This run uses the ASAP7 PDK with modified .lib files. The gates' delay, capacitance and power values were changed, so the results differ from those of the original ASAP7. The other PDK files (.lef, .gds, wire RC) are unchanged.

### src/rtl/muldiv_pkg.sv
// muldiv_pkg: shared constants, state encoding and helpers for the
// iterative signed multiply/divide sequencer (muldiv_seq).
package muldiv_pkg;

   localparam int XLEN  = 32;
   localparam int STEPS = 32;

   // Most negative 32-bit value; its magnitude is not representable as a
   // positive signed number but is exact as an unsigned one.
   localparam logic [31:0] OVF_VALUE = 32'h8000_0000;

   // Sequencer states
   typedef logic [2:0] state_t;
   localparam state_t ST_IDLE  = 3'd0;
   localparam state_t ST_MULT  = 3'd1;
   localparam state_t ST_DIV   = 3'd2;
   localparam state_t ST_DSIGN = 3'd3;
   localparam state_t ST_DONE  = 3'd4;

   // Unsigned magnitude of a two's-complement operand
   function automatic logic [31:0] magnitude(input logic [31:0] v);
      if (v == OVF_VALUE)
         return OVF_VALUE;
      return v[31] ? (~v + 32'd1) : v;
   endfunction

endpackage

### src/rtl/muldiv_seq_booth_step.sv
// booth_step: one combinational radix-2 Booth add/shift on the
// {A, Q, Q-1} accumulator. The add is done one bit wider than A so the
// arithmetic shift brings in the true sign even when A +/- M overflows
// 32 bits (e.g. multiplicand 0x80000000).
module booth_step
   import muldiv_pkg::*;
(
   input  logic [2*XLEN:0]   acc_in,
   input  logic [XLEN-1:0]   mcand,
   output logic [2*XLEN:0]   acc_out
);

   logic [XLEN:0] a_ext;
   logic [XLEN:0] m_ext;
   logic [XLEN:0] sum;

   // Add/subtract per {Q0, Q-1}, then shift the whole accumulator right
   always_comb begin
      a_ext = {acc_in[2*XLEN], acc_in[2*XLEN:XLEN+1]};
      m_ext = {mcand[XLEN-1], mcand};
      case (acc_in[1:0])
         2'b01:   sum = a_ext + m_ext;
         2'b10:   sum = a_ext - m_ext;
         default: sum = a_ext;
      endcase
      acc_out = {sum, acc_in[XLEN:1]};
   end

endmodule

### src/rtl/muldiv_seq.sv
// muldiv_seq: iterative signed MULT (32-step Booth) / DIV (32-step
// restoring) sequencer feeding HI/LO.
// Optional macro MULDIV_DIVZERO_EXC_EN: adds the div_zero pulse and
// suppresses the HI/LO write on a zero divisor.
module muldiv_seq
   import muldiv_pkg::*;
(
   input  logic        clock,
   input  logic        reset,
   input  logic        start_mult,
   input  logic        start_div,
   input  logic [31:0] op_a,
   input  logic [31:0] op_b,
   output logic        busy,
   output logic        done,
   output logic        write_hi,
   output logic        write_lo,
   output logic [31:0] hi_out,
   output logic [31:0] lo_out
`ifdef MULDIV_DIVZERO_EXC_EN
   ,
   output logic        div_zero
`endif
);

   state_t      state_reg;
   state_t      state_next;
   logic [4:0]  count_reg;

   logic [64:0] acc_reg;
   logic [31:0] mcand_reg;
   logic [64:0] step_acc;

   logic [31:0] rem_reg;
   logic [31:0] quo_reg;
   logic [31:0] dvs_reg;
   logic        q_neg_reg;
   logic        r_neg_reg;

   logic [31:0] hi_reg;
   logic [31:0] lo_reg;
   logic        done_reg;
   logic        wr_reg;
`ifdef MULDIV_DIVZERO_EXC_EN
   logic        divz_reg;
`endif

   logic        accept_mult;
   logic        accept_div;
   logic        div_by_zero;
   logic [32:0] div_shift;
   logic        div_fits;

   assign accept_mult = (state_reg == ST_IDLE) && start_mult;
   assign accept_div  = (state_reg == ST_IDLE) && !start_mult && start_div;
   assign div_by_zero = accept_div && (op_b == 32'd0);

   // One restoring-divide step: shift in next dividend bit, trial subtract
   assign div_shift = {rem_reg, quo_reg[31]};
   assign div_fits  = (div_shift >= {1'b0, dvs_reg});

   booth_step u_booth (
      .acc_in  (acc_reg),
      .mcand   (mcand_reg),
      .acc_out (step_acc)
   );

   // Next-state selection; starts are only looked at in IDLE
   always_comb begin
      state_next = state_reg;
      case (state_reg)
         ST_IDLE: begin
            if (accept_mult)
               state_next = ST_MULT;
            else if (div_by_zero)
               state_next = ST_DONE;
            else if (accept_div)
               state_next = ST_DIV;
         end
         ST_MULT:  if (count_reg == 5'd0) state_next = ST_DONE;
         ST_DIV:   if (count_reg == 5'd0) state_next = ST_DSIGN;
         ST_DSIGN: state_next = ST_DONE;
         ST_DONE:  state_next = ST_IDLE;
         default:  state_next = ST_IDLE;
      endcase
   end

   // State register and step counter
   always_ff @(posedge clock) begin
      if (reset) begin
         state_reg <= ST_IDLE;
         count_reg <= 5'd0;
      end else begin
         state_reg <= state_next;
         if (accept_mult || (accept_div && !div_by_zero))
            count_reg <= 5'(STEPS - 1);
         else if ((state_reg == ST_MULT) || (state_reg == ST_DIV))
            count_reg <= count_reg - 5'd1;
      end
   end

   // Iteration datapath: Booth accumulator and divide remainder/quotient
   always_ff @(posedge clock) begin
      if (reset) begin
         acc_reg   <= '0;
         mcand_reg <= '0;
         rem_reg   <= '0;
         quo_reg   <= '0;
         dvs_reg   <= '0;
         q_neg_reg <= 1'b0;
         r_neg_reg <= 1'b0;
      end else begin
         if (accept_mult) begin
            acc_reg   <= {32'd0, op_b, 1'b0};
            mcand_reg <= op_a;
         end else if (accept_div && !div_by_zero) begin
            rem_reg   <= 32'd0;
            quo_reg   <= magnitude(op_a);
            dvs_reg   <= magnitude(op_b);
            q_neg_reg <= op_a[31] ^ op_b[31];
            r_neg_reg <= op_a[31];
         end else if (state_reg == ST_MULT) begin
            acc_reg <= step_acc;
         end else if (state_reg == ST_DIV) begin
            rem_reg <= div_fits ? (div_shift[31:0] - dvs_reg) : div_shift[31:0];
            quo_reg <= {quo_reg[30:0], div_fits};
         end
      end
   end

   // Result registers and strobes, loaded on the edge that enters DONE
   always_ff @(posedge clock) begin
      if (reset) begin
         hi_reg   <= 32'd0;
         lo_reg   <= 32'd0;
         done_reg <= 1'b0;
         wr_reg   <= 1'b0;
`ifdef MULDIV_DIVZERO_EXC_EN
         divz_reg <= 1'b0;
`endif
      end else begin
         done_reg <= 1'b0;
         wr_reg   <= 1'b0;
`ifdef MULDIV_DIVZERO_EXC_EN
         divz_reg <= 1'b0;
`endif
         case (state_reg)
            ST_IDLE: begin
               if (div_by_zero) begin
                  done_reg <= 1'b1;
`ifdef MULDIV_DIVZERO_EXC_EN
                  divz_reg <= 1'b1;
`else
                  wr_reg   <= 1'b1;
                  hi_reg   <= op_a;
                  lo_reg   <= 32'hFFFF_FFFF;
`endif
               end
            end
            ST_MULT: begin
               if (count_reg == 5'd0) begin
                  done_reg <= 1'b1;
                  wr_reg   <= 1'b1;
                  hi_reg   <= step_acc[64:33];
                  lo_reg   <= step_acc[32:1];
               end
            end
            ST_DSIGN: begin
               done_reg <= 1'b1;
               wr_reg   <= 1'b1;
               lo_reg   <= q_neg_reg ? (~quo_reg + 32'd1) : quo_reg;
               hi_reg   <= r_neg_reg ? (~rem_reg + 32'd1) : rem_reg;
            end
            default: ;
         endcase
      end
   end

   assign busy     = (state_reg != ST_IDLE);
   assign done     = done_reg;
   assign write_hi = wr_reg;
   assign write_lo = wr_reg;
   assign hi_out   = hi_reg;
   assign lo_out   = lo_reg;
`ifdef MULDIV_DIVZERO_EXC_EN
   assign div_zero = divz_reg;
`endif

endmodule

### config.mk
export PLATFORM = asap7
export DESIGN_NAME = muldiv_seq
export DESIGN_NICKNAME = d
export VERILOG_FILES = /design/src/rtl/muldiv_pkg.sv /design/src/rtl/muldiv_seq_booth_step.sv /design/src/rtl/muldiv_seq.sv
export SDC_FILE = /design/constraint.sdc
export NUM_CORES = 1
export LEC_CHECK = 0
export BC_NLDM_LIB_FILES = /design/modified/asap7sc7p5t_AO_RVT_FF_nldm_211120.lib /design/modified/asap7sc7p5t_INVBUF_RVT_FF_nldm_220122.lib /design/modified/asap7sc7p5t_OA_RVT_FF_nldm_211120.lib /design/modified/asap7sc7p5t_SIMPLE_RVT_FF_nldm_211120.lib /design/modified/asap7sc7p5t_SEQ_RVT_FF_nldm_220123.lib
export BUFFER_PORTS_ARGS = -buffer_cell BUFx2_ASAP7_75t_R
export CAP_MARGIN = 20
export CELL_PAD_IN_SITES_DETAIL_PLACEMENT = 1
export CELL_PAD_IN_SITES_GLOBAL_PLACEMENT = 1
export CORE_MARGIN = 0.75
export CORE_UTILIZATION = 25
export CORNER = BC
export CTS_BUF_LIST = BUFx4_ASAP7_75t_R BUFx8_ASAP7_75t_R
export CTS_CLUSTER_SIZE = 25
export DETAILED_ROUTE_END_ITERATION = 8
export PLACE_DENSITY = 0.6
export REMOVE_ABC_BUFFERS = 1
export SYNTH_ARGS = -nofsm -noshare
export SYNTH_HDL_FRONTEND = slang
export SYNTH_HIERARCHICAL = 1
export SYNTH_MINIMUM_KEEP_SIZE = 0
export SYNTH_SLANG_ARGS = --single-unit
### constraint.sdc
# times in ps, capacitances in fF
create_clock -name clock -period 520 [get_ports clock]
set_clock_uncertainty 5 [all_clocks]
set_input_delay 52 -clock clock [delete_from_list [all_inputs] [get_ports clock]]
set_output_delay 52 -clock clock [all_outputs]
set_load 5 [all_outputs]
### asap7_excerpts/config.mk
# Some lines of asap7/config.mk
# A value set with ?= is a default, which the design's own settings replace.
export DONT_USE_CELLS          = *x1p*_ASAP7* *xp*_ASAP7*
export DONT_USE_CELLS          += SDF* ICG*
export IO_PLACER_H             ?= M4
export IO_PLACER_V             ?= M5
export PLACE_DENSITY ?= 0.60
export MIN_ROUTING_LAYER       ?= M2
export MIN_CLK_ROUTING_LAYER   ?= M4
export MAX_ROUTING_LAYER       ?= M7
### asap7_excerpts/tech.lef
# Some lines of asap7/lef/asap7_tech_1x_201209.lef
LAYER M2
  TYPE ROUTING ;
  DIRECTION HORIZONTAL ;
  WIDTH 0.018 ;
  PITCH 0.045 0.036 ;
END M2
LAYER M3
  TYPE ROUTING ;
  DIRECTION VERTICAL ;
  PITCH 0.036 ;
  WIDTH 0.018 ;
END M3
LAYER M4
  TYPE ROUTING ;
  DIRECTION HORIZONTAL ;
  PITCH 0.048 ;
  WIDTH 0.024 ;
END M4
LAYER M5
  TYPE ROUTING ;
  DIRECTION VERTICAL ;
  PITCH 0.048 ;
  WIDTH 0.024 ;
END M5
LAYER M6
  TYPE ROUTING ;
  DIRECTION HORIZONTAL ;
  PITCH 0.064 ;
  WIDTH 0.032 ;
END M6
LAYER M7
  TYPE ROUTING ;
  DIRECTION VERTICAL ;
  PITCH 0.064 ;
  WIDTH 0.032 ;
  TYPE ROUTING ;
  DIRECTION VERTICAL ;
END M7
# Some lines of asap7/lef/asap7sc7p5t_28_R_1x_220121a.lef
SITE asap7sc7p5t
  CLASS CORE ;
  SIZE 0.054 BY 0.270 ;
END asap7sc7p5t
### asap7_excerpts/setRC.tcl
# Some lines of asap7/setRC.tcl
# kohm/um and fF/um, for estimates until the routed wires are extracted.
set_layer_rc -layer M2 -resistance 4.62311E-02 -capacitance 1.84542E-01
set_layer_rc -layer M3 -resistance 3.63251E-02 -capacitance 1.53955E-01
set_layer_rc -layer M4 -resistance 2.03083E-02 -capacitance 1.89434E-01
set_layer_rc -layer M5 -resistance 1.93005E-02 -capacitance 1.71593E-01
set_layer_rc -layer M6 -resistance 1.18619E-02 -capacitance 1.76146E-01
set_layer_rc -layer M7 -resistance 1.25311E-02 -capacitance 1.47030E-01
set_wire_rc -signal -resistance 3.23151E-02 -capacitance 1.73323E-01
set_wire_rc -clock -resistance 5.13971E-02 -capacitance 1.44549E-01
### asap7_excerpts/modified/cells.lib
/* modified .lib (not the original values) */
/* Excerpt of the modified library that the flow read. It holds, for a selection of cell families,
   the type with the most instances after synthesis of run 1. It also covers part of the worst setup
   path after synthesis of run 1. Delay tables are given for some arcs of that path, cut to the rows
   and columns near its slews and loads. Where several tables fit an arc's edges, the slowest sets
   its delay; tables that set no delay on this path are left out. The other tables are samples, cut
   to their first index points. Units and nominal conditions, the same in each file, are given once.
   Everything else is left out. */
/* /design/modified/asap7sc7p5t_AO_RVT_FF_nldm_211120.lib (modified) */
library (asap7sc7p5t_AO_RVT_FF_nldm_211120) {
  delay_model : table_lookup;
  capacitive_load_unit (1,ff);
  leakage_power_unit : "1pW";
  time_unit : "1ps";
  voltage_unit : "1V";
  input_threshold_pct_fall : 50;
  input_threshold_pct_rise : 50;
  nom_voltage : 0.77;
  output_threshold_pct_fall : 50;
  output_threshold_pct_rise : 50;
  slew_lower_threshold_pct_fall : 10;
  slew_lower_threshold_pct_rise : 10;
  slew_upper_threshold_pct_fall : 90;
  slew_upper_threshold_pct_rise : 90;
  lu_table_template (delay_template_7x7_x1) {
    variable_1 : input_net_transition;
    variable_2 : total_output_net_capacitance;
  }
  cell (AO21x1_ASAP7_75t_R) {
    area : 0.08748;
    leakage_power () {
      value : 42.6479;
    }
    pin (Y) {
      direction : output;
      function : "(A1 * A2) + (B)";
      timing () {
        related_pin : "B";
        timing_sense : positive_unate;
        timing_type : combinational;
        when : "(!A1 * A2)";
        cell_fall (delay_template_7x7_x1) {
          index_1 ("5, 10");
          index_2 ("0.72, 1.44, 2.88");
          values ( \
            "9.1414, 10.473, 12.7864", \
            "9.82143, 11.1541, 13.4606" \
          );
        }
      }
    }
    pin (A1) {
      direction : input;
      capacitance : 0.589008;
    }
    pin (A2) {
      direction : input;
      capacitance : 0.602464;
    }
    pin (B) {
      direction : input;
      capacitance : 0.60274;
    }
  }
}
/* /design/modified/asap7sc7p5t_INVBUF_RVT_FF_nldm_220122.lib (modified) */
library (asap7sc7p5t_INVBUF_RVT_FF_nldm_211120) {
  lu_table_template (delay_template_7x7_x1) {
    variable_1 : input_net_transition;
    variable_2 : total_output_net_capacitance;
  }
  cell (BUFx2_ASAP7_75t_R) {
    area : 0.0729;
    leakage_power () {
      value : 63.4944;
    }
    pin (Y) {
      direction : output;
      function : "A";
      timing () {
        related_pin : "A";
        timing_sense : positive_unate;
        timing_type : combinational;
        cell_rise (delay_template_7x7_x1) {
          index_1 ("20, 40");
          index_2 ("5.76, 11.52, 23.04");
          values ( \
            "20.4393, 27.1883, 40.4658", \
            "23.7429, 30.5563, 43.8396" \
          );
        }
      }
    }
    pin (A) {
      direction : input;
      capacitance : 0.502027;
    }
  }
  cell (INVx1_ASAP7_75t_R) {
    area : 0.04374;
    leakage_power () {
      value : 35.5517;
    }
    pin (Y) {
      direction : output;
      function : "!A";
      timing () {
        related_pin : "A";
        timing_sense : negative_unate;
        timing_type : combinational;
        cell_fall (delay_template_7x7_x1) {
          index_1 ("10, 20, 40");
          index_2 ("0.72, 1.44, 2.88, 5.76, 11.52");
          values ( \
            "3.54626, 4.76203, 6.82182, 10.7848, 18.7534", \
            "4.46484, 6.09612, 8.61534, 12.7495, 20.6612", \
            "5.61061, 7.81002, 11.2166, 16.3499, 24.5441" \
          );
        }
      }
    }
    pin (A) {
      direction : input;
      capacitance : 0.615344;
    }
  }
}
/* /design/modified/asap7sc7p5t_OA_RVT_FF_nldm_211120.lib (modified) */
library (asap7sc7p5t_OA_RVT_FF_nldm_211120) {
  lu_table_template (delay_template_7x7_x1) {
    variable_1 : input_net_transition;
    variable_2 : total_output_net_capacitance;
  }
  power_lut_template (power_template_7x7_x1) {
    variable_1 : input_transition_time;
    variable_2 : total_output_net_capacitance;
  }
  cell (OA211x2_ASAP7_75t_R) {
    area : 0.11664;
    leakage_power () {
      value : 61.5272;
    }
    pin (Y) {
      direction : output;
      function : "(A1 * B * C) + (A2 * B * C)";
      timing () {
        related_pin : "B";
        timing_sense : positive_unate;
        timing_type : combinational;
        when : "(A1 * A2 * C)";
        cell_fall (delay_template_7x7_x1) {
          index_1 ("5, 10");
          index_2 ("1.44, 2.88");
          values ( \
            "18.1553, 20.1994", \
            "19.2797, 21.3214" \
          );
        }
      }
      internal_power () {
        related_pin : "C";
        when : "(!A1 * A2 * B)";
        rise_power (power_template_7x7_x1) {
          index_1 ("5, 10");
          index_2 ("1.44, 2.88");
          values ( \
            "0.316851, 0.325134", \
            "0.313913, 0.321915" \
          );
        }
      }
    }
    pin (A1) {
      direction : input;
      capacitance : 0.492461;
    }
    pin (A2) {
      direction : input;
      capacitance : 0.519081;
    }
    pin (B) {
      direction : input;
      capacitance : 0.397685;
    }
    pin (C) {
      direction : input;
      capacitance : 0.407008;
    }
  }
}
/* /design/modified/asap7sc7p5t_SIMPLE_RVT_FF_nldm_211120.lib (modified) */
library (asap7sc7p5t_SIMPLE_RVT_FF_nldm_250407) {
  lu_table_template (delay_template_7x7) {
    variable_1 : input_net_transition;
    variable_2 : total_output_net_capacitance;
  }
  power_lut_template (power_template_7x7) {
    variable_1 : input_transition_time;
    variable_2 : total_output_net_capacitance;
  }
  cell (AND2x2_ASAP7_75t_R) {
    area : 0.08748;
    cell_leakage_power : 51.1781;
    leakage_power () {
      value : 51.1781;
    }
    pin (Y) {
      direction : output;
      function : "(A * B)";
      timing () {
        related_pin : "B";
        timing_sense : positive_unate;
        timing_type : combinational;
        cell_rise (delay_template_7x7) {
          index_1 ("10, 20");
          index_2 ("1.44, 2.88");
          values ( \
            "11.6854, 13.5108", \
            "13.632, 15.4564" \
          );
        }
      }
    }
    pin (A) {
      direction : input;
      capacitance : 0.51463;
    }
    pin (B) {
      direction : input;
      capacitance : 0.52508;
    }
  }
  cell (FAx1_ASAP7_75t_R) {
    area : 0.20412;
    pin (CON) {
      direction : output;
      function : "(!A * !B) + (!A * !CI) + (!B * !CI)";
      timing () {
        related_pin : "CI";
        timing_sense : negative_unate;
        timing_type : combinational;
        when : "(!A * B)";
        cell_rise (delay_template_7x7) {
          index_1 ("5, 10");
          index_2 ("0.72, 1.44");
          values ( \
            "11.4536, 14.7534", \
            "12.6652, 15.9864" \
          );
        }
      }
    }
    pin (SN) {
      direction : output;
      function : "(A * B * !CI) + (A * !B * CI) + (!A * B * CI) + (!A * !B * !CI)";
    }
    pin (A) {
      direction : input;
      capacitance : 1.94112;
    }
    pin (B) {
      direction : input;
      capacitance : 2.12988;
    }
    pin (CI) {
      direction : input;
      capacitance : 1.56873;
    }
  }
  cell (MAJx2_ASAP7_75t_R) {
    area : 0.13122;
    cell_leakage_power : 95.3158;
    leakage_power () {
      value : 95.3158;
    }
    pin (Y) {
      direction : output;
      function : "(A * B) + (A * C) + (B * C)";
    }
    pin (A) {
      direction : input;
      capacitance : 0.627085;
    }
    pin (B) {
      direction : input;
      capacitance : 1.18816;
    }
    pin (C) {
      direction : input;
      capacitance : 1.02321;
    }
  }
  cell (NAND2x1_ASAP7_75t_R) {
    area : 0.08748;
    cell_leakage_power : 40.8928;
    leakage_power () {
      value : 40.8928;
    }
    pin (Y) {
      direction : output;
      function : "(!A) + (!B)";
      timing () {
        related_pin : "B";
        timing_sense : negative_unate;
        timing_type : combinational;
        cell_rise (delay_template_7x7) {
          index_1 ("5, 10, 20");
          index_2 ("0.72, 1.44, 2.88, 5.76");
          values ( \
            "4.17384, 5.5691, 8.22572, 13.3749", \
            "5.22859, 6.64398, 9.30643, 14.4918", \
            "6.73095, 8.6028, 11.5674, 16.7623" \
          );
        }
      }
    }
    pin (A) {
      direction : input;
      capacitance : 0.820025;
    }
    pin (B) {
      direction : input;
      capacitance : 0.821218;
    }
  }
  cell (NOR2x1_ASAP7_75t_R) {
    area : 0.08748;
    cell_leakage_power : 23.3952;
    leakage_power () {
      value : 23.3952;
    }
    pin (Y) {
      direction : output;
      function : "(!A * !B)";
      timing () {
        related_pin : "A";
        timing_sense : negative_unate;
        timing_type : combinational;
        cell_rise (delay_template_7x7) {
          index_1 ("5, 10");
          index_2 ("0.72, 1.44");
          values ( \
            "4.32459, 5.52863", \
            "5.10138, 6.34385" \
          );
        }
      }
    }
    pin (A) {
      direction : input;
      capacitance : 0.740819;
    }
    pin (B) {
      direction : input;
      capacitance : 0.750849;
    }
  }
  cell (OR3x1_ASAP7_75t_R) {
    area : 0.08748;
    cell_leakage_power : 45.8682;
    leakage_power () {
      value : 45.8682;
    }
    pin (Y) {
      direction : output;
      function : "(A) + (B) + (C)";
    }
    pin (A) {
      direction : input;
      capacitance : 0.464123;
    }
    pin (B) {
      direction : input;
      capacitance : 0.435363;
    }
    pin (C) {
      direction : input;
      capacitance : 0.45885;
    }
  }
  cell (OR4x1_ASAP7_75t_R) {
    area : 0.10206;
    pin (Y) {
      direction : output;
      function : "(A) + (B) + (C) + (D)";
      timing () {
        related_pin : "C";
        timing_sense : positive_unate;
        timing_type : combinational;
        cell_fall (delay_template_7x7) {
          index_1 ("5, 10");
          index_2 ("1.44, 2.88, 5.76");
          values ( \
            "17.2939, 20.2106, 25.1213", \
            "17.8396, 20.7596, 25.6713" \
          );
        }
      }
    }
    pin (A) {
      direction : input;
      capacitance : 0.46642;
    }
    pin (B) {
      direction : input;
      capacitance : 0.435688;
    }
    pin (C) {
      direction : input;
      capacitance : 0.434757;
    }
    pin (D) {
      direction : input;
      capacitance : 0.447615;
    }
  }
  cell (XNOR2x2_ASAP7_75t_R) {
    area : 0.16038;
    cell_leakage_power : 95.7063;
    leakage_power () {
      value : 95.7063;
    }
    pin (Y) {
      direction : output;
      function : "(A * B) + (!A * !B)";
      internal_power () {
        related_pin : "B";
        rise_power (power_template_7x7) {
          index_1 ("5, 10, 20");
          index_2 ("1.44, 2.88");
          values ( \
            "1.5247, 1.54876", \
            "1.51013, 1.53276", \
            "1.5013, 1.52438" \
          );
        }
      }
    }
    pin (A) {
      direction : input;
      capacitance : 0.714278;
    }
    pin (B) {
      direction : input;
      capacitance : 0.669464;
    }
  }
  cell (XOR2x2_ASAP7_75t_R) {
    area : 0.16038;
    pin (Y) {
      direction : output;
      function : "(A * !B) + (!A * B)";
      timing () {
        related_pin : "B";
        timing_sense : positive_unate;
        timing_type : combinational;
        when : "!A";
        cell_fall (delay_template_7x7) {
          index_1 ("10, 20");
          index_2 ("1.44, 2.88");
          values ( \
            "14.7732, 16.6792", \
            "16.4968, 18.4012" \
          );
        }
      }
    }
    pin (A) {
      direction : input;
      capacitance : 0.657245;
    }
    pin (B) {
      direction : input;
      capacitance : 0.713948;
    }
  }
}
/* /design/modified/asap7sc7p5t_SEQ_RVT_FF_nldm_220123.lib (modified) */
library (asap7sc7p5t_SEQ_RVT_FF_nldm_220123) {
  lu_table_template (delay_template_7x7) {
    variable_1 : input_net_transition;
    variable_2 : total_output_net_capacitance;
  }
  power_lut_template (passive_power_template_7x1) {
    variable_1 : input_transition_time;
  }
  cell (DFFHQNx1_ASAP7_75t_R) {
    area : 0.2916;
    leakage_power () {
      value : 100.968;
    }
    pin (QN) {
      direction : output;
      function : "IQN";
      timing () {
        related_pin : "CLK";
        timing_sense : non_unate;
        timing_type : rising_edge;
        cell_rise (delay_template_7x7) {
          index_1 ("5, 10");
          index_2 ("0.72, 1.44");
          values ( \
            "36.1177, 39.6822", \
            "37.8007, 41.3227" \
          );
        }
      }
    }
    pin (CLK) {
      direction : input;
      capacitance : 0.396728;
      internal_power () {
        when : "(!D * !QN)";
        fall_power (passive_power_template_7x1) {
          index_1 ("5, 10, 20");
          values ( \
            "1.00002, 0.991943, 0.984759" \
          );
        }
      }
    }
    pin (D) {
      direction : input;
      capacitance : 0.472226;
    }
    ff (IQN,IQNN) {
      clocked_on : "CLK";
      next_state : "!D";
    }
  }
}
The following results are with the modified .lib, not the original.
Yosys cells after proc, flatten, opt, wreduce, memory -nomap -nowiden
Cells that the tools add are included.
Operators by class
  add/subtract/negate cells: 8
  order comparisons: 1
  equal/unequal tests: 13
  mux-type cells: 44
  bitwise operators: 7
  reduce and logical (&&, ||, !) cells: 24
Operators with widths (number)
  $mux 32: 19
  $pmux 32 s3: 2
  $add 32x1->32 const B: 4
  $not 32->32: 4
  $mux 33: 3
  $pmux 33 s2: 1
  $eq 32x32->1 const B: 2
  $add 32x32->33: 1
  $ge 33x32->1: 1
  $sub 32x32->33: 1
  $logic_not 32->1: 1
  $sub 32x32->32: 1
  $mux 3: 5
  $pmux 3 s4: 1
  $mux 1: 10
  $mux 5: 2
  $ne 2x2->1 const B: 5
  $reduce_and 3->1: 3
  $eq 3x2->1 const B: 2
  $reduce_and 2->1: 3
  $reduce_bool 2->1: 3
  $reduce_bool 3->1: 2
  $logic_and 1x1->1: 5
  $logic_not 5->1: 1
  other kinds (12): 15
Storage, ports and cells
  register bits after elaboration: 268
  bits of input ports: 68
  output and inout port bits: 68
  logic and storage cells: 110

Logic depth before layout (Yosys ltp)
Gate-level depths: netlist of run 1.
  word-level depth: 11
  depth in mapped cells: 21
  gate-level depth less buffers: 20

Modules after synthesis
Netlist of run 1, hierarchy kept.
Modules (own cells, without submodules)
  muldiv_seq: instances 1, cells an instance 2138, area an instance 264.583 sq um, sequential area each 78.149 sq um
  booth_step: instances 1, cells an instance 623, area an instance 67.360 sq um, sequential area each 0.000 sq um

Worst setup path after synthesis of run 1
OpenSTA, ideal clock, no wires.
  kind: reg2reg
  start point: register acc_reg[1]
  end point: register hi_reg[21], in the netlist hi_out[21]
  setup time: 7.6 ps
  arrival time: 304.3 ps
  required time: 507.4 ps
  setup slack: 203.1 ps
  cell stages (with the launch flop): 21
  buffers on the path: 1
  clock period less this slack: 316.9 ps
  cell sequence: DFFHQNx1 > INVx1 > NAND2x1 > BUFx2 > AND2x2 > XNOR2x2 > FAx1 > INVx1 > MAJx2 > OA211x2 > OR4x1 > AO31x2 > AO221x1 > AO21x1 > XOR2x2 > NAND2x1 > XNOR2x2 > AO22x1 > AO21x1 > OR2x2 > OA211x2
On the way
  cells in the longest elaborated chain, start to end: 4
  elaborated cells between the ends (all ways): 5
  those cells by class: eq/ne: 2; mux: 3
Ends and longest elaborated chain
  start: declaration: line muldiv_seq.sv:30  | logic [64:0] acc_reg;
  start signal: assignment: line muldiv_seq.sv:114  | acc_reg <= {32'd0, op_b, 1'b0};
  start signal: assignment: line muldiv_seq.sv:123  | acc_reg <= step_acc;
  $eq 2x2->1 / $eq 2x1->1 (equally long branches): line muldiv_seq_booth_step.sv:21  | case (acc_in[1:0])
  $pmux 33 s2 (*): line muldiv_seq_booth_step.sv:21
  via step_acc[54]: line muldiv_seq.sv:32  | logic [64:0] step_acc;
  $mux 32 (*): line muldiv_seq.sv:161  | if (count_reg == 5'd0) begin
  $pmux 32 s3 (*): line muldiv_seq.sv:147  | case (state_reg)
  end signal: assignment: line muldiv_seq.sv:155  | hi_reg <= op_a;
  end signal: assignment: line muldiv_seq.sv:164  | hi_reg <= step_acc[64:33];
  end signal: assignment: line muldiv_seq.sv:172  | hi_reg <= r_neg_reg ? (~rem_reg + 32'd1) : rem_reg;
  end: declaration: line muldiv_seq.sv:40  | logic [31:0] hi_reg;
Mark *: on every way through the listed nets, which the timed path passes. The rest lies on a longest branch. The select of a mux whose other input is x is not followed.
A chain may end at the register's enable or synchronous reset.

Worst setup path in the final report of run 1
  start point: register acc_reg[0]
  end point: register hi_reg[21], in the netlist hi_out[21]
The elaborated chain is that of the path after synthesis.

Cells and area after synthesis of run 1, for the excerpt's cell types
Instances and area
  INVx1: number 272, area of all instances 11.897 sq um
  DFFHQNx1: number 268, area of all instances 78.149 sq um
  OA211x2: number 212, area of all instances 24.728 sq um
  BUFx2: number 211, area of all instances 15.382 sq um
  XNOR2x2: number 202, area of all instances 32.397 sq um
  AO21x1: number 170, area of all instances 14.872 sq um
  NAND2x1: number 155, area of all instances 13.559 sq um
  AND2x2: number 150, area of all instances 13.122 sq um
  OR3x1: number 119, area of all instances 10.410 sq um
  NOR2x1: number 65, area of all instances 5.686 sq um
  XOR2x2: number 58, area of all instances 9.302 sq um
  OR4x1: number 46, area of all instances 4.695 sq um
  MAJx2: number 25, area of all instances 3.280 sq um
  FAx1: number 2, area of all instances 0.408 sq um
  other types (35): number 806, area of all instances 94.056 sq um
  total: number 2761, area of all instances 331.943 sq um

Slew, load and delay along the worst setup path after synthesis of run 1
OpenSTA, ideal clock, no wires.
Start of the path
  kind: reg2reg
  launch clock arrival: 0.0 ps
Arc by arc
  DFFHQNx1: pins CLK to QN, edge in and out rise to rise, input transition 0.0 ps, fanout 1, load 0.62 fF, arc delay 33.9 ps
  INVx1: pins A to Y, edge in and out rise to fall, input transition 12.7 ps, fanout 7, load 4.14 fF, arc delay 9.1 ps
  NAND2x1: pins B to Y, edge in and out fall to rise, input transition 13.5 ps, fanout 10, load 5.51 fF, arc delay 14.8 ps
  BUFx2: pins A to Y, edge in and out rise to rise, input transition 25.3 ps, fanout 10, load 6.51 fF, arc delay 22.2 ps
  AND2x2: pins B to Y, edge in and out rise to rise, input transition 19.6 ps, fanout 1, load 0.67 fF, arc delay 12.6 ps
  XNOR2x2: pins B to Y, edge in and out rise to fall, input transition 4.7 ps, fanout 1, load 1.57 fF, arc delay 18.3 ps
  FAx1: pins CI to CON, edge in and out fall to rise, input transition 6.6 ps, fanout 2, load 1.33 fF, arc delay 14.6 ps
  INVx1: pins A to Y, edge in and out rise to fall, input transition 26.5 ps, fanout 1, load 1.19 fF, arc delay 6.0 ps
  MAJx2: pins B to Y, edge in and out fall to fall, input transition 7.3 ps, fanout 2, load 0.97 fF, arc delay 17.4 ps
  OA211x2: pins B to Y, edge in and out fall to fall, input transition 6.5 ps, fanout 2, load 0.89 fF, arc delay 17.7 ps
  OR4x1: pins C to Y, edge in and out fall to fall, input transition 7.0 ps, fanout 3, load 2.44 fF, arc delay 19.5 ps
  AO31x2: pins A2 to Y, edge in and out fall to fall, input transition 11.5 ps, fanout 3, load 1.82 fF, arc delay 9.8 ps
  AO221x1: pins B2 to Y, edge in and out fall to fall, input transition 4.7 ps, fanout 3, load 1.87 fF, arc delay 14.3 ps
  AO21x1: pins A1 to Y, edge in and out fall to fall, input transition 8.8 ps, fanout 4, load 3.40 fF, arc delay 13.8 ps
  XOR2x2: pins B to Y, edge in and out fall to fall, input transition 12.0 ps, fanout 1, load 0.82 fF, arc delay 14.3 ps
  NAND2x1: pins B to Y, edge in and out fall to rise, input transition 5.2 ps, fanout 1, load 0.67 fF, arc delay 4.1 ps
  XNOR2x2: pins B to Y, edge in and out rise to fall, input transition 8.2 ps, fanout 2, load 0.85 fF, arc delay 18.0 ps
  AO22x1: pins B2 to Y, edge in and out fall to fall, input transition 5.3 ps, fanout 1, load 0.60 fF, arc delay 10.3 ps
  AO21x1: pins B to Y, edge in and out fall to fall, input transition 4.7 ps, fanout 1, load 0.41 fF, arc delay 8.5 ps
  OR2x2: pins B to Y, edge in and out fall to fall, input transition 3.6 ps, fanout 1, load 0.39 fF, arc delay 8.7 ps
  OA211x2: pins B to Y, edge in and out fall to fall, input transition 3.4 ps, fanout 1, load 0.47 fF, arc delay 16.4 ps
End of the path
  arrival time: 304.3 ps
  required time: 507.4 ps
  setup slack: 203.1 ps

The following results are with the modified .lib, not the original.
==> parameters.txt, run 1 <==
Parameter                              Value

Outcome
  Status    completed

Critical path
  Library cell appearing most often on the critical path    INVx1_ASAP7_75t_R
  Worst-path maximum fanout    22
  Kind of cell adding the most delay to the critical path    compound AO/OA/AOI/OAI gates
  Slowest cell on the critical path    NAND2x1_ASAP7_75t_R
  Buf/Inv on CP    3
  Worst path cell trace    INVx1 > INVx1 > NAND2x1 > AND2x2 > XNOR2x2 > FAx1 > INVx1 > MAJx2 > OA211x2 > OR4x1 > AO31x2 > AO221x1 > AO21x1 > XOR2x2 > NAND2x1 > XNOR2x2 > AO22x1 > AO21x1 > OR2x2 > OA211x2
  Worst Path Arrival    450 ps
  Largest incremental delay on the critical path    about 43 ps
  CP startpoint kind    flip-flop
  Capturing element type of the critical path    flip-flop
  Critical path class    flip-flop to flip-flop
  Required time of the critical path    between 500 and 600 ps

Floorplanning
  Core area    0.00132 mm2
  Number of top-level design ports    136
  Width of the die    37.9 um
  Full die area    about 0.0014 mm2
  Starting density of the core    0.252
  Vert. Die Dim    about 38 um
  Number of placement rows    134

Cells and area
  Largest register FFs    65
  Non-filler cells in the finished layout    3078
  Layout cell share with drive strength beyond 1    0.424
  Area overhead of the layout relative to synthesis    3.98%
  Total non-filler cell area in the finished layout    ~350 um2
  Number of nets in the finished design    ~2800
  Number of fill cells    6821
  Number of diodes added for antenna fixing    0

STA
  Fin. max-slew vios    0
  Min cycle time layout    404 ps
  Total negative setup slack    0 ps
  Number of hold-slack violations in the final timing report    0
  Worst hold margin    11.3 ps
  Actual transition at the worst max-transition pin    298 ps
  Max_slew headroom    0.0689
  Highest attainable clock frequency    between 2000 and 2500 MHz
  Setup repair after global routing missed its margin    no
  Endpoints failing setup    0
  Ratio of final minimum period to clock period    0.777

Drt
  Antenna viol nets, final    0
  Iteration count of the initial detailed-routing pass    4
  Average wire per cell in the routed design    ~3.5 um
  Detail-routed via count per cell    8.63
  Vias    between 20000 and 30000
  Post-detailed-route DRC marker count    0
  Sum of routed wire length over all layers    10800 um
  Iteration-0 DRC Markers    about 700

Job
  Count of maximum capacitance violations    0

Clock tree
  Hold-fix buffer count after cts    1
  TritonCTS Buffers    38
  Clock tree root buffer cell    BUFx8_ASAP7_75t_R
  Number of resized instances in the post-cts repair step    0
  Number of H-tree branching levels    2
  Post-CTS setup buffer count    0
  Clk Latency, worst-skew pair    56 ps
  Sink count of the clock tree    268
  Clock slew at reported path FFs    between 9 and 10 ps
  Clock tree buffer depth    3
  Clock tree from TritonCTS    done

Synth
  Sequential fraction of the synthesis area    0.235
  Number of cells produced by synthesis    between 2000 and 3000
  Yosys cell types    49
  Synth area leader    DFFHQNx1_ASAP7_75t_R
  Main area contributors after synthesis    DFFHQNx1_ASAP7_75t_R, XNOR2x2_ASAP7_75t_R, OA211x2_ASAP7_75t_R
  Yosys warns    33
  Area of the mapped netlist    332 um2
  Top cell type's share of synthesized area    0.235
  Number of register bits inferred by synthesis    268
  Synth Area per Inst    0.120 um2

Power and ir drop
  Maximum resistive drop on vdd    9850 uV
  Pleak    between 150 and 200 nW
  Pwr per Cell Area    23100 mW/mm2
  Pwr Total    7.99 mW

Global routing
  Pin count of the biggest net entering global routing    90
  Grt total ovfl    0
  Vias in the first global route    roughly 23000
  First-pass GRT wire length    15200 um
  Total global-route track usage    0.0867

Placement
  Inst Count DP    roughly 3000
  Global placer's final weighted congestion    slightly below 0.6
  Post-placement cell area    approximately 340 um2
  Count of input and output buffers    roughly 140
  Final HPWL from detailed placement    around 8000 um

Worst hold path
  Min-delay worst type    input pin to flip-flop
-- report_power, final --
part           leakage (nW)  total (mW)  switching, mW  internal, mW
combinational           116        5.43           2.55          2.88
sequential             29.3        1.81          0.202          1.61
clock                  5.87       0.754          0.276         0.478
-- tightest hold or removal path, stage by stage --
cell and delay (ps):
BUFx2_ASAP7_75t_R 12, AO32x1_ASAP7_75t_R 9, OA21x2_ASAP7_75t_R 11
-- kinds of logic after synthesis --
group,share of synthesized area
flops,0.235
simple gates,0.244
fa+ha+maj,0.0111
compound gates,0.289
xor+xnor,0.131
buf+inv,0.0892
-- layout make-up --
cell class                 instances  area [um2]  area share
timing repair buffer             150        11.8      0.0340
clock inverter                     7       0.510     0.00148
clock buffer                      56        8.85      0.0256
sequential                       268        78.2       0.226
tap                              336        9.80      0.0284
multi-input combinational       1989         224       0.649
inverter                         272        11.9      0.0345
-- layer usage --
metal / wire length [um] / share of wire / global-route usage / vias to the layer above
M5: 253 / 0.023 / 0.0162 / 5
M1: - / - / - / 9666
M2: 4700 / 0.44 / 0.217 / 15400
M6: 3 / 0.00028 / 0 / 2
M7: 4 / 0.00037 / 0 / -
M4: 760 / 0.071 / 0.0162 / 141
M3: 5060 / 0.47 / 0.171 / 1341
-- metrics by stage --
step / setup slack [ps] / util
5_1_grt: 110 / 0.262
3_3_place_gp: 123 / 0.254
3_5_place_dp: 121 / 0.255
6_report: 116 / 0.262
4_1_cts: 122 / 0.262
2_1_floorplan: 85.8 / -
-- final timing paths --
check                     startpoint                       end  slack [ps]  depth (start not counted)
max          acc_reg[0]$_SDFFE_PP0P_   hi_out[21]$_SDFFE_PP0P_         116                         20
min                         op_b[20]  acc_reg[21]$_SDFFE_PP0P_          11                          3
max reg2reg  acc_reg[0]$_SDFFE_PP0P_   hi_out[21]$_SDFFE_PP0P_         116                         20
min reg2reg  hi_out[26]$_SDFFE_PP0P_   hi_out[26]$_SDFFE_PP0P_          32                          1
-- Yosys cell counts (all sizes together) --
cell type	number
AND2	151
AND3	115
AND4	52
AND5	16
AO21	171
AO211	1
AO22	28
AO221	23
AO222	2
AO31	13
AO32	71
AOI21	17
AOI211	34
AOI22	1
AOI221	4
BUF	232
DFFHQN	268
FA	2
INV	272
MAJ	25
NAND2	155
NAND3	9
NOR2	65
NOR3	14
OA21	138
OA211	212
OA22	14
OA221	4
OA222	5
OA31	5
OA33	2
OAI21	47
OAI22	25
OR2	111
OR3	119
OR4	46
OR5	21
XNOR2	207
XOR2	64
-- cell usage in the layout (no fill, tap or decap), types with 27 or more instances in the layout --
cell type               n
INVx1_ASAP7_75t_R     271
DFFHQNx1_ASAP7_75t_R  267
OA211x2_ASAP7_75t_R   212
XNOR2x2_ASAP7_75t_R   202
AO21x1_ASAP7_75t_R    170
NAND2x1_ASAP7_75t_R   155
AND2x2_ASAP7_75t_R    150
OA21x2_ASAP7_75t_R    138
BUFx2_ASAP7_75t_R     136
OR3x1_ASAP7_75t_R     119
AND3x1_ASAP7_75t_R    114
OR2x2_ASAP7_75t_R     111
AO32x1_ASAP7_75t_R     71
NOR2x1_ASAP7_75t_R     65
XOR2x2_ASAP7_75t_R     58
AND4x1_ASAP7_75t_R     52
OAI21x1_ASAP7_75t_R    47
OR4x1_ASAP7_75t_R      46
BUFx8_ASAP7_75t_R      43
AOI211x1_ASAP7_75t_R   34
AO22x1_ASAP7_75t_R     27
(Power assumes the default switching activity.)
==> run 2, diff against run 1 <==
Settings changed: PLACE_DENSITY 0.6 to 0.62.
Clock period 520 ps to 340 ps, I/O delays scaled along.
The following results are with the modified .lib, not the original.
==> parameters.txt, run 2 (synthesized netlist as in run 1, its figures left out) <==
Parameter                              Value

Cells and area
  Largest register FFs    65
  Number of nets in the finished design    2916
  Number of diodes added for antenna fixing    0
  Area overhead of the layout relative to synthesis    7.13%
  Multi-input gate area    224 um2
  Non-filler cells in the finished layout    roughly 3200
  Register cell area after layout    slightly below 80 um2
  Layout cell share with drive strength beyond 1    0.450
  Most used cells in the layout excluding fill and tap cells    INVx1_ASAP7_75t_R, DFFHQNx1_ASAP7_75t_R, BUFx2_ASAP7_75t_R
  Commonest non-fill, non-tap cell in the layout    INVx1_ASAP7_75t_R
  Number of fill cells    7058

Placement
  Global placer's final weighted congestion    0.578
  Inst Count DP    3040
  Final HPWL from detailed placement    7950 um
  Worst setup slack after placement    about 24 ps
  Count of input and output buffers    135

Critical path
  CP startpoint kind    flip-flop
  Launching point of the worst reg2reg path    mcand_reg[7]$_SDFFE_PP0P_
  Setup slack, reg-to-reg    18 ps
  Worst setup endpoint    hi_out[30]$_SDFFE_PP0P_
  Worst Path Arrival    roughly 360 ps
  Crit Reg-Reg Endpoint    hi_out[30]$_SDFFE_PP0P_
  CP Launch Point    mcand_reg[7]$_SDFFE_PP0P_
  Kind of cell adding the most delay to the critical path    simple AND/OR/NAND/NOR gates
  Required time of the critical path    380 ps
  Capturing element type of the critical path    flip-flop
  Depth of the worst register-to-register path    17
  Slowest cell on the critical path    OR5x1_ASAP7_75t_R
  Buf/Inv on CP    1
  Largest incremental delay on the critical path    39 ps
  Cell count along the critical path    17
  Worst path cell trace    INVx1 > OR5x1 > OR4x1 > OA33x2 > AND3x2 > AO21x1 > AND2x2 > MAJx2 > MAJx2 > AO221x1 > XOR2x1 > NAND2x1 > XNOR2x1 > NAND2x1 > OA211x2 > AOI211x1 > OA21x2
  Critical path class    flip-flop to flip-flop
  Worst-path maximum fanout    17

Drt
  Detail-routed via count per cell    8.39
  Iteration-0 DRC Markers    838
  Sum of routed wire length over all layers    10600 um
  Post-detailed-route DRC marker count    0
  Average wire per cell in the routed design    between 3 and 4 um
  Wire length on M3    roughly 5000 um
  Vias    ~27000
  M2 WL    4660 um
  Antenna viol nets, final    0
  Length of routed M4 wiring    796 um
  Iteration count of the initial detailed-routing pass    4

Clock tree
  Clk Latency, worst-skew pair    between 50 and 60 ps
  Clock tree root buffer cell    BUFx8_ASAP7_75t_R
  TritonCTS Buffers    39
  Clock tree from TritonCTS    done
  Number of resized instances in the post-cts repair step    0
  Sink count of the clock tree    268
  Clock tree buffer depth    3
  Post-CTS setup buffer count    0
  Number of H-tree branching levels    2
  Clock slew at reported path FFs    10 ps
  Hold-fix buffer count after cts    101

Worst hold path
  Min-delay worst type    input pin to flip-flop

STA
  Fin. max-slew vios    0
  Endpoints failing setup    0
  Setup repair after global routing missed its margin    no
  Setup ws final    around 18 ps
  Min cycle time layout    between 300 and 400 ps
  Number of hold-slack violations in the final timing report    0
  Highest attainable clock frequency    3110 MHz
  Max_slew headroom    0.482
  Actual transition at the worst max-transition pin    166 ps
  Ratio of final minimum period to clock period    0.946

Power and ir drop
  Power spent charging and discharging nets    roughly 4.9 mW
  Internal    7.94 mW
  Part of the power in the clock network    0.093
  Pwr Total    12.8 mW
  Part of the power in registers    0.215
  Sw frac    0.381
  Pwr per Cell Area    36100 mW/mm2
  Pleak    about 160 nW
  Combinational Power Share    0.692
  Maximum resistive drop on vdd    10600 uV

Job
  Count of maximum capacitance violations    0

Floorplanning
  Number of placement rows    134
  Width of the die    between 30 and 40 um
  Vert. Die Dim    37.9 um
  Number of top-level design ports    136
  Starting density of the core    0.252
  Core area    0.00132 mm2
  Full die area    0.00144 mm2

Global routing
  Total global-route track usage    0.0860
  Pin count of the biggest net entering global routing    89
  Vias in the first global route    23900
  First-pass GRT wire length    15100 um
  Grt total ovfl    0

Outcome
  Status    completed
## run 2: cell count changes in the layout (fill, tap and decap cells not counted), sizes merged
cell and delta:
BUF +126, INV +6
## run 2: how the worst min path moves through the flow
stage / from / endpoint / slack [ps] / depth (start not counted)
after CTS: op_a[23] / hi_out[23]$_SDFFE_PP0P_ / 0.2 / 4
after floorplan: reset / count_reg[0]$_SDFFE_PP0P_ / 21 / 1
after global routing: op_a[23] / hi_out[23]$_SDFFE_PP0P_ / 2 / 4
final: op_a[23] / hi_out[23]$_SDFFE_PP0P_ / 6 / 4
after detailed placement: lo_out[25]$_SDFFE_PP0P_ / lo_out[25]$_SDFFE_PP0P_ / 31 / 1
after global placement: lo_out[10]$_SDFFE_PP0P_ / lo_out[10]$_SDFFE_PP0P_ / 31 / 1
## run 2: metal layers
metal | track usage | vias up | part of all wire
M1 | - | 9926 | -
M2 | 0.216 | 15600 | 0.44
M3 | 0.168 | 1260 | 0.47
M4 | 0.0187 | 141 | 0.075
M5 | 0.0148 | 0 | 0.020
M6 | 0 | 0 | 0
M7 | 0 | - | 0
## run 2: cell type report
cell class,count,area share
multi-input cells,1989,0.630
flip-flops and latches,268,0.220
repair buffers,276,0.0607
inverters,272,0.0335
well taps,336,0.0276
clock buffers,56,0.0255
clock inverters,13,0.00258
## run 2: power groups by stage
stage	combinational (mW)	clock (mW)	sequential [mW]
floorplan	6.91	0	2.75
global placement	9.02	0	2.81
detailed placement	8.63	0	2.78
CTS	8.89	1.21	2.75
global route	9.16	1.25	2.78
finish	8.87	1.19	2.76
## run 2: through the flow
step	hold slack [ps]	area (um2)	setup TNS, ps	util
floorplan	21.4	314	-12215	-
global route	2.47	356	0	0.270
detailed placement	30.9	338	0	0.257
CTS	0.206	356	0	0.270
finish	6.26	356	0	0.270
global placement	31.1	338	0	0.257
## run 2: worst register-to-register path: cells and delay by family (launching register included)
kind	cells	stage delay, ps
AO/OA/AOI/OAI	6	89
XOR/XNOR	2	26
adder cells (fa/ha/maj)	2	32
buffers and inverters	1	9
flip-flops	1	38
AND/OR/NAND/NOR	6	111
==> run 3, diff against run 2 <==
Settings changed: PLACE_DENSITY 0.62 to 0.6.
Clock period 340 ps to 390 ps, I/O delays scaled along.
The following results are with the modified .lib, not the original.
==> parameters.txt, run 3 (synthesized netlist as in run 1, its figures left out) <==
Parameter                              Value

Outcome
  Status    completed

Drt
  Wire length on M3    4990 um
  Antenna viol nets, final    0
  Iteration count of the initial detailed-routing pass    4
  M2 WL    4680 um
  Detail-routed via count per cell    8.52
  Sum of routed wire length over all layers    around 11000 um
  Iteration-0 DRC Markers    between 600 and 700
  Post-detailed-route DRC marker count    0
  Average wire per cell in the routed design    about 3.4 um
  Length of routed M4 wiring    around 760 um
  Top layer in use    M5
  Vias    26800

Cells and area
  Post-route core utilization    0.266
  Multi-input gate area    224 um2
  Layout cell share with drive strength beyond 1    0.437
  Number of diodes added for antenna fixing    0
  Non-filler cells in the finished layout    3144
  Commonest non-fill, non-tap cell in the layout    INVx1_ASAP7_75t_R
  Most used cells in the layout excluding fill and tap cells    INVx1_ASAP7_75t_R, DFFHQNx1_ASAP7_75t_R, OA211x2_ASAP7_75t_R
  Number of fill cells    6863
  Largest register FFs    between 60 and 70
  Total non-filler cell area in the finished layout    350 um2
  Number of nets in the finished design    ~2900
  Area overhead of the layout relative to synthesis    5.54%
  Register cell area after layout    between 70 and 80 um2

Critical path
  Required time of the critical path    around 430 ps
  Worst-path maximum fanout    17
  CP startpoint kind    flip-flop
  Capturing element type of the critical path    flip-flop
  Critical path class    flip-flop to flip-flop
  Worst Path Arrival    362 ps

STA
  Min cycle time layout    around 320 ps
  Max_slew headroom    0.387
  Highest attainable clock frequency    ~3100 MHz
  Fin. max-slew vios    0
  Endpoints failing setup    0
  Worst hold margin    6.73 ps
  Setup repair after global routing missed its margin    no
  Actual transition at the worst max-transition pin    196 ps
  Ratio of final minimum period to clock period    0.824
  Number of hold-slack violations in the final timing report    0

Clock tree
  Clock slew at reported path FFs    9 ps
  Number of resized instances in the post-cts repair step    0
  Clock tree root buffer cell    BUFx8_ASAP7_75t_R
  TritonCTS Buffers    38
  Clock tree from TritonCTS    done
  Number of H-tree branching levels    2
  Sink count of the clock tree    268
  Clock tree buffer depth    3
  Clk Latency, worst-skew pair    57 ps

Power and ir drop
  Pwr per Cell Area    between 20000 and 30000 mW/mm2
  Maximum resistive drop on vdd    11200 uV
  Pleak    154 nW

Worst hold path
  Min-delay worst type    input pin to flip-flop

Floorplanning
  Number of top-level design ports    136
  Number of placement rows    ~130
  Starting density of the core    0.252
  Full die area    0.00144 mm2
  Width of the die    ~38 um
  Vert. Die Dim    37.9 um
  Core area    0.00132 mm2

Placement
  Global placer's final weighted congestion    0.598
  Final HPWL from detailed placement    7960 um
  Post-placement cell area    337 um2
  Count of input and output buffers    135
  Inst Count DP    3029

Global routing
  Grt total ovfl    0
  Total global-route track usage    0.0862
  Pin count of the biggest net entering global routing    78
  First-pass GRT wire length    15100 um
  Vias in the first global route    23400

Job
  Count of maximum capacitance violations    0
## run 3: cell types whose count changed in the layout (fill, tap and decap cells not counted), sizes merged
cell | before | now
BUF | 332 | 271
INV | 285 | 280
## run 3: report_power, final
part	leakage, nW	switching, mW	internal (mW)
combinational	118	3.15	3.58
clock	6.35	0.379	0.682
sequential	29.3	0.247	2.12
total	154	3.78	6.38
## run 3: final timing paths
kind,from,end,slack (ps),cells after the start
setup reg to reg,mcand_reg[0]$_SDFFE_PP0P_,hi_out[30]$_SDFFE_PP0P_,69,17
hold / removal,op_a[27],hi_out[27]$_SDFFE_PP0P_,7,4
hold reg to reg,lo_out[10]$_SDFFE_PP0P_,lo_out[10]$_SDFFE_PP0P_,32,1
setup / recovery,mcand_reg[0]$_SDFFE_PP0P_,hi_out[30]$_SDFFE_PP0P_,69,17
## run 3: worst max-delay path, cell delays in order (launching register included)
cell and delay, ps:
DFFHQNx1_ASAP7_75t_R 37, INVx1_ASAP7_75t_R 13, OR5x1_ASAP7_75t_R 37, OR4x1_ASAP7_75t_R 33
OA33x2_ASAP7_75t_R 26, AND3x2_ASAP7_75t_R 12, AO21x1_ASAP7_75t_R 9, AND2x2_ASAP7_75t_R 11
MAJx2_ASAP7_75t_R 16, MAJx2_ASAP7_75t_R 16, AO221x1_ASAP7_75t_R 14, XOR2x1_ASAP7_75t_R 12
NAND2x1_ASAP7_75t_R 6, XNOR2x1_ASAP7_75t_R 13, NAND2x1_ASAP7_75t_R 4, OA211x2_ASAP7_75t_R 18
AOI211x1_ASAP7_75t_R 5, OA21x2_ASAP7_75t_R 12
## run 3: final cells by class
type                            instances  share of cell area
Clock buffer                           58              0.0269
Clock inverter                          8             0.00175
Inverter                              272              0.0340
Multi-Input combinational cell       1989               0.640
Sequential cell                       268               0.223
Tap cell                              336              0.0280
Timing Repair Buffer                  213              0.0464
## run 3: routing by layer
| metal | global-route usage | vias up |
|---|---|---|
| M6 | 0 | 0 |
| M2 | 0.220 | 15500 |
| M5 | 0.0151 | 0 |
| M3 | 0.168 | 1327 |
| M4 | 0.0152 | 132 |
| M1 | - | 9792 |
| M7 | 0 | - |
## run 3: repair_timing
item,4_1_cts,5_1_grt
setup buffers,0,0
hold endpoints to repair,58,0
hold buffers,49,0
setup endpoints to repair,0,0
## run 3: stage by stage
| step | total power, mW | setup TNS, ps | setup WS, ps |
|---|---|---|---|
| 4_1_cts | 10.3 | 0 | 71.8 |
| 2_1_floorplan | 8.56 | -3865 | -44.2 |
| 3_5_place_dp | 9.18 | 0 | 71.0 |
| 6_report | 10.2 | 0 | 68.6 |
| 5_1_grt | 10.4 | 0 | 60.9 |
| 3_3_place_gp | 9.18 | 0 | 70.7 |
